### src/rtl/body_tracer.sv
// Walks the direction ring once per trace, rebuilding body segments from the head.
// Reports probe occupancy by segments 1..len-1 and the tail segment coordinates.
module body_tracer #(
    parameter int unsigned WIDTH    = 2,
    parameter int unsigned DEPTH    = 234,
    parameter int unsigned X_BITS   = 5,
    parameter int unsigned Y_BITS   = 5,
    parameter int unsigned GRID_W   = 20,
    parameter int unsigned GRID_H   = 15,
    parameter int unsigned LEN_BITS = $clog2(DEPTH + 1)
) (
    input  logic                clk,
    input  logic                rst_n,
    input  logic                start,
    input  logic [X_BITS-1:0]   head_x,
    input  logic [Y_BITS-1:0]   head_y,
    input  logic [LEN_BITS-1:0] len,
    input  logic [X_BITS-1:0]   probe_x,
    input  logic [Y_BITS-1:0]   probe_y,
    input  logic [WIDTH-1:0]    dir_in,
    output logic [WIDTH-1:0]    dir_out,
    output logic                shift_en,
    output logic                busy,
    output logic                done,
    output logic                hit,
    output logic [X_BITS-1:0]   tail_x,
    output logic [Y_BITS-1:0]   tail_y
);

    localparam logic [LEN_BITS-1:0] LAST_K  = LEN_BITS'(DEPTH - 1);
    localparam logic [X_BITS-1:0]   X_MAX   = X_BITS'(GRID_W - 1);
    localparam logic [Y_BITS-1:0]   Y_MAX   = Y_BITS'(GRID_H - 1);

    typedef enum logic {IDLE, TRACE} state_t;

    state_t              state;
    logic [LEN_BITS-1:0] k_q;
    logic [LEN_BITS-1:0] steps_q;
    logic [X_BITS-1:0]   cur_x, probe_xq, tacc_x;
    logic [Y_BITS-1:0]   cur_y, probe_yq, tacc_y;
    logic                hit_acc;

    logic [X_BITS-1:0]   nx, tx_nx;
    logic [Y_BITS-1:0]   ny, ty_nx;
    logic                step, tail_take, hit_nx;
    logic [LEN_BITS-1:0] len_cl;

    // The ring content is preserved by feeding every code straight back.
    assign dir_out = dir_in;

    // Toroidal step of the cursor by the currently sampled code.
    always_comb begin
        nx = cur_x;
        ny = cur_y;
        case (dir_in[1:0])
            2'd0:    nx = (cur_x == X_MAX) ? '0 : cur_x + X_BITS'(1);
            2'd1:    ny = (cur_y == Y_MAX) ? '0 : cur_y + Y_BITS'(1);
            2'd2:    nx = (cur_x == '0) ? X_MAX : cur_x - X_BITS'(1);
            default: ny = (cur_y == '0) ? Y_MAX : cur_y - Y_BITS'(1);
        endcase
    end

    always_comb begin
        step      = (k_q < steps_q);
        tail_take = step && ((k_q + LEN_BITS'(1)) == steps_q);
        hit_nx    = hit_acc | (step && (nx == probe_xq) && (ny == probe_yq));
        tx_nx     = tail_take ? nx : tacc_x;
        ty_nx     = tail_take ? ny : tacc_y;
    end

    always_comb begin
        len_cl = len;
        if (len == '0)
            len_cl = LEN_BITS'(1);
        else if (32'(len) > DEPTH)
            len_cl = LEN_BITS'(DEPTH);
    end

    always_ff @(posedge clk or negedge rst_n) begin
        if (!rst_n) begin
            state    <= IDLE;
            k_q      <= '0;
            steps_q  <= '0;
            cur_x    <= '0;
            cur_y    <= '0;
            probe_xq <= '0;
            probe_yq <= '0;
            tacc_x   <= '0;
            tacc_y   <= '0;
            hit_acc  <= 1'b0;
            shift_en <= 1'b0;
            busy     <= 1'b0;
            done     <= 1'b0;
            hit      <= 1'b0;
            tail_x   <= '0;
            tail_y   <= '0;
        end else begin
            done <= 1'b0;
            case (state)
                IDLE: begin
                    if (start) begin
                        state    <= TRACE;
                        busy     <= 1'b1;
                        shift_en <= 1'b1;
                        k_q      <= '0;
                        steps_q  <= len_cl - LEN_BITS'(1);
                        cur_x    <= head_x;
                        cur_y    <= head_y;
                        probe_xq <= probe_x;
                        probe_yq <= probe_y;
                        tacc_x   <= head_x;
                        tacc_y   <= head_y;
                        hit_acc  <= 1'b0;
                    end
                end
                default: begin
                    k_q     <= k_q + LEN_BITS'(1);
                    hit_acc <= hit_nx;
                    tacc_x  <= tx_nx;
                    tacc_y  <= ty_nx;
                    if (step) begin
                        cur_x <= nx;
                        cur_y <= ny;
                    end
                    if (k_q == LAST_K) begin
                        state    <= IDLE;
                        busy     <= 1'b0;
                        shift_en <= 1'b0;
                        done     <= 1'b1;
                        hit      <= hit_nx;
                        tail_x   <= tx_nx;
                        tail_y   <= ty_nx;
                    end
                end
            endcase
        end
    end

endmodule
### config.mk
export PLATFORM = asap7
export DESIGN_NAME = body_tracer
export DESIGN_NICKNAME = d
export VERILOG_FILES = /design/src/rtl/body_tracer.sv
export SDC_FILE = /design/constraint.sdc
export NUM_CORES = 1
export LEC_CHECK = 0
export ABC_AREA = 1
export BUFFER_PORTS_ARGS = -buffer_cell BUFx2_ASAP7_75t_R
export CAP_MARGIN = 20
export CORE_ASPECT_RATIO = 0.7
export CORE_MARGIN = 1.5
export CORE_UTILIZATION = 55
export CORNER = BC
export DETAILED_ROUTE_END_ITERATION = 12
export PLACE_DENSITY = 0.76
export SYNTH_ARGS = -nofsm -noshare
export SYNTH_HDL_FRONTEND = slang
export SYNTH_SLANG_ARGS = --single-unit
### constraint.sdc
# times in ps, capacitances in fF
create_clock -name clk -period 430 [get_ports clk]
set_input_delay 21.5 -clock clk [delete_from_list [all_inputs] [get_ports clk]]
set_output_delay 21.5 -clock clk [all_outputs]
set_load 1 [all_outputs]
==> results of run 1 <==
## area by class of cell
| type | instances | area share |
|---|---|---|
| Inverter | 86 | 0.04817 |
| Timing Repair Buffer | 77 | 0.06973 |
| Clock buffer | 12 | 0.01725 |
| Multi-Input combinational cell | 382 | 0.5182 |
| Sequential cell | 61 | 0.2850 |
| Tie cell | 61 | 0.03289 |
| Tap cell | 68 | 0.02444 |
| Clock inverter | 4 | 0.004313 |
## worst max-delay path, stage by stage (launching register included)
cell and delay (ps):
DFFASRHQNx1 66, NOR2x2 24, NAND3x2 17, NOR2x2 19, NAND3x2 23, XOR2x1 21, XOR2x2 49, INVx5 21
NOR3x1 18, OAI21x1 13, NAND2x2 9
## cells in the final DEF (no fill, tap or decap), types with 7 or more instances in the layout
cell type and instances:
XNOR2x2 7, AND3x1 13, DFFASRHQNx1 61, BUFx4 9
OAI21x1 55, TIEHIx1 61, BUFx2 75, AOI21x1 35
AND2x2 20, NAND3x1 12, AO21x1 40, XOR2x2 16
NAND2x1 65, NOR2x1 61, NOR3x1 16, INVx1 82
## flip-flops by register name, summed over array words and instances, names as in the netlist
signal    count
busy          1
cur_x         5
cur_y         5
done          1
hit           1
hit_acc       1
k_q           8
probe_xq      5
probe_yq      5
state         1
steps_q       8
tacc_x        5
tacc_y        5
tail_x        5
tail_y        5
## stage by stage
step	setup slack, ps	total power (µW)	area, µm²	instances	hold slack, ps
after detailed placement	134.4	1012	77.48	709	36.62
after global routing	119.0	1229	81.12	751	0.06225
after floorplan	185.6	978.6	74.58	623	4.597
after global placement	138.0	1001	77.48	709	36.38
final	130.4	1188	81.12	751	1.858
after CTS	132.2	1187	81.12	751	0.4302
## final timing paths
check | from | endpoint | slack, ps
max in group asynchronous | rst_n | tail_y[4]$_DFFE_PN0P_ | 370
hold / removal | head_y[4] | tacc_y[4]$_DFFE_PN0P_ | 2
min in group asynchronous | rst_n | steps_q[1]$_DFFE_PN0P_ | 11
setup reg to reg | k_q[0]$_DFFE_PN0P_ | tail_y[1]$_DFFE_PN0P_ | 130
setup / recovery | k_q[0]$_DFFE_PN0P_ | tail_y[1]$_DFFE_PN0P_ | 130
hold reg to reg | steps_q[7]$_DFFE_PN0P_ | steps_q[7]$_DFFE_PN0P_ | 38
## layer usage
layer / track usage / vias up / share of wire / wire length, µm
M1: - / 1966 / - / -
M2: 0.2137 / 2798 / 0.42 / 591
M3: 0.1525 / 298 / 0.46 / 650
M4: 0.02157 / 26 / 0.10 / 146
M5: 0.01800 / 0 / 0.020 / 28
M6: 0 / 0 / 0 / 0
M7: 0 / - / 0 / 0
## kinds of logic (layout without fill, tap and decap cells)
| logic type | count (synthesis) | in the layout | share of synthesized area |
|---|---|---|---|
| compound gates | 151 | 151 | 0.2308 |
| xor+xnor | 24 | 24 | 0.05370 |
| flops | 61 | 61 | 0.3214 |
| buf+inv | 119 | 179 | 0.09382 |
| other cells | 1 | 61 | 0.0006079 |
| simple gates | 207 | 207 | 0.2997 |
## power by group through the flow
stage,Clock [µW],Combinational [µW],Sequential (µW)
floorplan,0,671,308
global placement,0,632,369
detailed placement,0,641,370
CTS,172,648,366
global route,179,679,372
finish,170,650,368
## repair_timing
action	4_1_cts	5_1_grt
endpoints found under the hold margin	19	0
setup buffers	0	0
hold buffers	26	0
==> impl_metrics.toml, run 1 <==
[status]
run_status = "finished clean"

[floorplan]
core_um2 = 124.9
row_count = 34
fp.dieH_um = 12.57
ioPinCount = 49
start_util = 0.5760
dieArea_um2 = 209.5
die_w_um = 16.67

[finish]
syn_to_final_growth_pct = 12.75
drive_gt1_frac = 0.2328
seqCellArea_um2 = 23.12
fillCellCount = 668
nNetsFinal = 711
multiInputGateArea_um2 = 42.03
postLayoutCoreUtil = 0.6494
diodes = 0

[timing]
finalCritPeriodShare = 0.6968
fin_skew_ps = 3.706
drv_slew = 0
min_period_ps = 299.6
clock.fmax_mhz = 3337
setup_viol = 0
relSlewSlack = 0.3062
rsz0062_at_grt = "no"
fin_tns_setup_ps = 0
hold_viol_final = 0
max_slew.worst_pin.slew_ps = 222.0

[global_route]
grt_max_degree = 62
grt_pass1_vias = 4783
grt_pass1_wl_um = 2307
track_usage = 0.08316
grt_overflow = 0

[yosys]
synth-main-ff-cell = "DFFASRHQNx1"
avgSynthCellArea_um2 = 0.1278
netlist_area_um2 = 71.95
synth_top_area_cell = "DFFASRHQNx1"
synth_common_cells = "82 x INVx1, 65 x NAND2x1, 61 x DFFASRHQNx1, 61 x NOR2x1, 55 x OAI21x1"
synth_most_common_cell = "INVx1"
yosysWarningCount = 1
ys_ff_latch = 61
yosysTopAreaCellShare = 0.3214
synth_cell_types = 36
async_flop_share = 1.000
synth_area_leaders = "DFFASRHQNx1 32%, OAI21x1 8.9%, NAND2x1 7.9%"
synthCells = 563
ys_seq_area_frac = 0.3214

[run]
drv_cap = 0

[drt]
wl_per_cell_um = 1.885
drc_errors = 0
drtIter0Drc = 64
vias = 5088
drt_pass1_iterations = 3
wl_um = 1416
viasPerCell = 6.775
antenna_left = 0

[power_and_ir_drop]
comb_power_share = 0.547
p_leak_uw = 0.04259
power_density_nw_per_um2 = 14650
swShare = 0.4789
power_switching_uw = 569.2
peakVddDrop_v = 0.003665
clockPowerShare = 0.143
p_seq_frac = 0.310
p_int_uw = 619.2

[placement]
io_buffer_count = 48
gp_congestion = 0.5698
hpwlAfterDp_um = 1085

[cts]
cts_num_sinks = 61
cts-root-buf = "BUFx4"
postCtsResizedCells = 0
cts_buffers = 9
tritoncts = "built"
clk_pin_slew_ps = 16
clk_path_buf_depth = 2
clkLatencyLatePin_ps = 47
h-tree-depth = 3

[setup_path]
critPathMaxFanout = 11
end_kind = "flip-flop"
worstRegToRegCells = 10
critPathKind = "reg -> reg"
critPathLaunchType = "flip-flop"
crit_arrival_ps = 332
critPathRequiredTime_ps = 462

[worst_hold_path]
hold_path_depth = 4
worstHoldPathType = "in -> reg"
(Power assumes the default switching activity.)
==> inputs of run 2 (changes only) <==
ABC_AREA = 0   (was 1)
PLACE_DENSITY = 0.79   (was 0.76)
clock period = 249 ps   (was 430 ps; I/O delays follow)
==> run 2 against run 1 <==
The flow now finishes with violations (setup timing). Area after synthesis is 4.5% lower. Maximum frequency is 17% higher. Combinational power is 78% higher. Highest routed layer is now M6. Core utilization is 2.1 points higher. Critical endpoint is now tacc_x[4]$_DFFE_PN0P_. Final area is 1.2% higher. Sequential power is 61% higher. Via count is 8.9% higher. Clock power is 62% higher. First-iteration DRC count grew to 3.6 times the previous value. Die area is 3.6% lower. Wire length is 7.9% higher. Global-route usage is 0.96 points higher.
==> impl_metrics.toml, run 2 <==
[floorplan]
core_um2 = 122.4
row_count = 34
start_util = 0.5610
ioPinCount = 49
fp.dieH_um = 12.35
dieArea_um2 = 202.0
die_w_um = 16.36

[finish]
final_cell_count_no_fill = 759
diodes = 0
nNetsFinal = 719
final_common_cell = "BUFx2"
syn_to_final_growth_pct = 19.47
final_cell_mix = "86 x BUFx2, 61 x DFFASRHQNx1, 61 x TIEHIx1"
reg.largest.list = "k_q (8), steps_q (8)"
drive_gt1_frac = 0.3734

[yosys]
synthCells = 531
synth_most_common_cell = "DFFASRHQNx1"
avgSynthCellArea_um2 = 0.1294
ys_ff_latch = 61
synth-main-ff-cell = "DFFASRHQNx1"
synth_common_cells = "61 x DFFASRHQNx1, 59 x INVx1, 51 x AO21x1"
synth_top_area_cell = "DFFASRHQNx1"
synth_area_leaders = "DFFASRHQNx1 34%, AO21x1 6.5%, OA211x2 5.1%"
ys_seq_area_frac = 0.3367
yosysWarningCount = 1
netlist_area_um2 = 68.69
synth_cell_types = 38
yosysTopAreaCellShare = 0.3367
async_flop_share = 1.000

[setup_path]
crit_arrival_ps = 289
cp_num_buf_inv = 2
end_kind = "flip-flop"
cpMaxStageDelayCell = "DFFASRHQNx1"
path_cells = "BUFx6f -> XNOR2x2 -> OR3x1 -> OA211x2 -> OR4x2 -> NOR2x2 -> BUFx6f -> AO21x1 -> OA211x2"
path_delay_family = "simple AND/OR/NAND/NOR gates"
max_stage_delay_ps = 49
critPathKind = "reg -> reg"
critPathMaxFanout = 6
critPathLaunchType = "flip-flop"
critPathRequiredTime_ps = 282

[drt]
antenna_left = 0
vias = 5540
wl_m3_um = 698
drtIter0Drc = 232
wl_per_cell_um = 2.013
viasPerCell = 7.299
drt-m2-wl_um = 585
drc_errors = 0
drt_pass1_iterations = 4
wl_um = 1528
wl_m4_um = 213

[status]
run_status = "complete, but fails checks"
violations = "setup timing"

[timing]
rsz0062_at_grt = "yes"
max_slew.worst_pin.slew_ps = 94.12
setup_slack_ps = -7.065
setup_viol = 15
clock.fmax_mhz = 3905
hold_viol_final = 0
relSlewSlack = 0.7059
fin_tns_setup_ps = -60.84
drv_slew = 0
finalCritPeriodShare = 1.028
min_period_ps = 256.1
fin_skew_ps = 2.675

[cts]
cts-root-buf = "BUFx4"
tritoncts = "built"
clk_path_buf_depth = 2
clk_pin_slew_ps = 16
clkLatencyLatePin_ps = 47
cts_buffers = 9
h-tree-depth = 3
cts_num_sinks = 61

[power_and_ir_drop]
peakVddDrop_v = 0.005634
p_leak_uw = 0.04758
power_density_nw_per_um2 = 24650

[placement]
hpwlAfterDp_um = 1152
gp_congestion = 0.5922
dp_cells = 704
io_buffer_count = 48

[global_route]
grt_pass1_vias = 4936
grt_pass1_wl_um = 2443
grt_max_degree = 35
track_usage = 0.09275
grt_overflow = 0

[run]
drv_cap = 0

[worst_hold_path]
worstHoldPathType = "in -> reg"
[run 2: changes by cell type in the layout (fill, tap and decap cells not counted), sizes merged, moves of 14 or more]
cell | previous run | this run
NOR2 | 63 | 22
OR3 | 1 | 26
INV | 90 | 62
XNOR2 | 7 | 21
BUF | 89 | 142
NAND2 | 68 | 31
AND3 | 13 | 30
AND4 | 1 | 16
OAI21 | 55 | 11
AOI21 | 35 | 12
OA211 | 0 | 30
NOR3 | 17 | 3
[run 2: area by class of cell]
class	count	area [µm²]
tie	61	2.668
multi-input combinational	365	39.42
clock buffer	13	1.371
tap	68	1.983
fill	615	40.39
sequential	61	23.12
clock inverter	3	0.2333
inverter	59	2.595
timing repair buffer	129	10.66
[run 2: layer usage]
layer	GRT usage	share of wire	vias to the layer above
M1	-	-	2107
M2	0.2395	0.38	2953
M3	0.1728	0.46	446
M4	0.02382	0.14	32
M5	0.01700	0.018	2
M6	0	0.0013	0
M7	0	0	-
[run 2: path summary, 6_finish.rpt]
| check | end | slack [ps] | from | cells past startpoint |
|---|---|---|---|---|
| setup / recovery | tacc_x[4]$_DFFE_PN0P_ | -7 | k_q[2]$_DFFE_PN0P_ | 9 |
| hold reg to reg | tail_y[3]$_DFFE_PN0P_ | 39 | tail_y[3]$_DFFE_PN0P_ | 1 |
| setup reg to reg | tacc_x[4]$_DFFE_PN0P_ | -7 | k_q[2]$_DFFE_PN0P_ | 9 |
| max in group asynchronous | tacc_x[1]$_DFFE_PN0P_ | 211 | rst_n | 4 |
| min in group asynchronous | k_q[0]$_DFFE_PN0P_ | 2 | rst_n | 4 |
| hold / removal | probe_yq[2]$_DFFE_PN0P_ | 1 | probe_y[2] | 4 |
[run 2: cells by family after synthesis]
| kind of cell | count (synthesis) | share of synthesized area |
|---|---|---|
| DFF | 61 | 0.3367 |
| and+or+nand+nor | 188 | 0.2571 |
| buffers and inverters | 104 | 0.08894 |
| other | 1 | 0.0006368 |
| adders and majority gates | 1 | 0.001910 |
| AOI/OAI and AO/OA | 148 | 0.2492 |
| xor gates and xnor gates | 28 | 0.06559 |
[run 2: where the power goes]
group	switching [µW]	internal [µW]	total, µW	leakage, µW
registers	119	473	592	0.00726
logic	540	615	1160	0.0391
clock network	141	135	275	0.00121
[run 2: metrics by stage]
stage,instance area [µm²],setup slack [ps],power [µW],hold slack [ps],utilization
after detailed placement,77.35,-6.513,1706,27.39,0.6317
after global routing,82.06,-10.19,2084,0.5111,0.6702
final,82.06,-7.065,2023,1.303,0.6702
after floorplan,71.37,-13.37,1526,-4.454,-
after CTS,81.78,-3.833,2001,0.9352,0.6679
after global placement,77.35,-4.246,1691,27.25,0.6317
[run 2: worst reg2reg max path, stage by stage (launching register included)]
cell	delay, ps
DFFASRHQNx1	49
BUFx6f	17
XNOR2x2	26
OR3x1	20
OA211x2	26
OR4x2	38
NOR2x2	16
BUFx6f	17
AO21x1	14
OA211x2	20
[run 2: repair_timing]
action,4_1_cts,5_1_grt
endpoints found under the hold margin,48,0
pin swaps,10,15
gates cloned,0,1
endpoints found under the setup margin,18,21
hold buffers,34,0
setup buffers,3,1
resized for setup,3,3
==> inputs of run 3 (changes only) <==
MAX_ROUTING_LAYER = M5   (was unset)
==> run 3 against run 2 <==
Count of clock-buffer cells in the layout decreased by 1. Clock power rose by 13%. Wire length grew 1.9%. Register-to-register slack improved by 2 ps. The flow still finishes with violations (setup timing). Global-route usage is 3.0 points higher. Clock skew increased by 0.50 ps. Sequential share of layout area down 0.30 points. Critical endpoint unchanged. Critical path depth did not move.
==> impl_metrics.toml, run 3 (synthesis gave the netlist of run 2 again) <==
[timing]
setup_slack_ps = -5.345
max_slew.worst_pin.slew_ps = 91.11
setup_viol = 14
drv_slew = 0
finalCritPeriodShare = 1.021
fin_tns_setup_ps = -44.71
min_period_ps = 254.3
rsz0062_at_grt = "yes"
clock.fmax_mhz = 3932
hold_viol_final = 0
fin_skew_ps = 3.179
relSlewSlack = 0.7153

[cts]
h-tree-depth = 3
cts_num_sinks = 61
cts-root-buf = "BUFx4"
clk_pin_slew_ps = 17
cts_buffers = 9
clkLatencyLatePin_ps = 47
tritoncts = "built"
clk_path_buf_depth = 2

[setup_path]
critPathRequiredTime_ps = 282
r2r_start = "k_q[2]$_DFFE_PN0P_"
reg2reg_slack_ps = -5
timing.rr.end = "tacc_x[4]$_DFFE_PN0P_"
critPathLaunchType = "flip-flop"
crit_arrival_ps = 288
critPathMaxFanout = 6
end_kind = "flip-flop"
worstRegToRegCells = 9
critPathKind = "reg -> reg"
startpoint = "k_q[2]$_DFFE_PN0P_"

[finish]
final_common_cell = "BUFx2"
fillCellCount = 602
multiInputGateArea_um2 = 39.53
diodes = 0
seqCellArea_um2 = 23.12
syn_to_final_growth_pct = 20.76
drive_gt1_frac = 0.3811
nNetsFinal = 726
final_cell_mix = "88 x BUFx2, 61 x DFFASRHQNx1, 61 x TIEHIx1"
reg.largest.list = "k_q (8), steps_q (8)"

[placement]
gp_congestion = 0.6670
io_buffer_count = 48
place_ws_ps = -6.133
hpwlAfterDp_um = 1160

[status]
violations = "setup timing"
run_status = "complete, but fails checks"

[power_and_ir_drop]
comb_power_share = 0.564
swShare = 0.3939
p_int_uw = 1254
p_leak_uw = 0.04847
clockPowerShare = 0.150
p_total_uw = 2068
peakVddDrop_v = 0.007923
power_density_nw_per_um2 = 24940
p_seq_frac = 0.286
power_switching_uw = 814.8

[global_route]
grt_pass1_vias = 5049
grt_overflow = 0
track_usage = 0.1232
grt_pass1_wl_um = 2482
grt_max_degree = 35

[worst_hold_path]
worstHoldPathType = "in -> async"

[drt]
antenna_left = 0
drtIter0Drc = 143
vias = 5566
drt_pass1_iterations = 4
drc_errors = 0
wl_per_cell_um = 2.033
wl_um = 1557
viasPerCell = 7.266

[run]
drv_cap = 0

[floorplan]
fp.dieH_um = 12.35
start_util = 0.5610
dieArea_um2 = 202.0
ioPinCount = 49
core_um2 = 122.4
die_w_um = 16.36
row_count = 34
[run 3: cell count changes in the layout (fill, tap and decap cells not counted), sizes merged]
cell / previous run / this run
BUF: 142 / 148
INV: 62 / 63
[run 3: power by group through the flow]
stage               Sequential [µW]  Clock, µW  Combinational, µW
floorplan                       559          0                967
detailed placement              603          0               1100
global placement                602          0               1090
CTS                             596        312               1140
global route                    597        324               1210
finish                          592        311               1170
[run 3: worst max-delay path by stage]
stage	end	slack, ps	depth (start not counted)
after floorplan	tacc_y[2]$_DFFE_PN0P_	-13	9
after global placement	tail_x[4]$_DFFE_PN0P_	-4	9
after detailed placement	tail_y[2]$_DFFE_PN0P_	-6	9
after CTS	tacc_x[4]$_DFFE_PN0P_	-3	9
after global routing	tail_y[2]$_DFFE_PN0P_	-9	9
final	tacc_x[4]$_DFFE_PN0P_	-5	9
[run 3: routing by layer]
metal	GRT usage	share of wire	vias to the layer above	routed length, µm
M1	-	-	2121	-
M2	0.2387	0.39	2974	607
M6	-	0	0	0
M3	0.1725	0.45	438	694
M4	0.02675	0.13	33	210
M7	-	0	-	0
M5	0.02580	0.028	0	44
[run 3: area by class of cell]
cell class / count / area share
Tie cell: 61 / 0.03217
Clock inverter: 4 / 0.004219
Timing Repair Buffer: 136 / 0.1350
Clock buffer: 12 / 0.01811
Multi-Input combinational cell: 365 / 0.4765
Sequential cell: 61 / 0.2788
Inverter: 59 / 0.03129
Tap cell: 68 / 0.02391
[run 3: timing repair]
action | 4_1_cts | 5_1_grt
resized for setup | 5 | 6
endpoints found under the hold margin | 48 | 1
pin swaps | 18 | 8
setup buffers | 4 | 1
hold buffers | 39 | 1
cloned | 0 | 1
setup endpoints to repair | 19 | 25
[run 3: metrics by stage]
step / util / std cells / hold WS, ps / area (µm²)
6_report: 0.6774 / 766 / 1.794 / 82.95
5_1_grt: 0.6774 / 766 / 0.02190 / 82.95
4_1_cts: 0.6740 / 763 / 0.07025 / 82.52
3_5_place_dp: 0.6312 / 704 / 27.56 / 77.29
3_3_place_gp: 0.6312 / 704 / 27.21 / 77.29
2_1_floorplan: - / 591 / -4.454 / 71.37
[run 3: worst max-delay path: stages (launching register included)]
cell	delay [ps]
DFFASRHQNx1	50
BUFx6f	18
XOR2x2	19
OR4x1	24
OA211x2	26
OR4x2	38
NOR2x2	16
BUFx6f	17
AO21x1	13
OA211x2	19
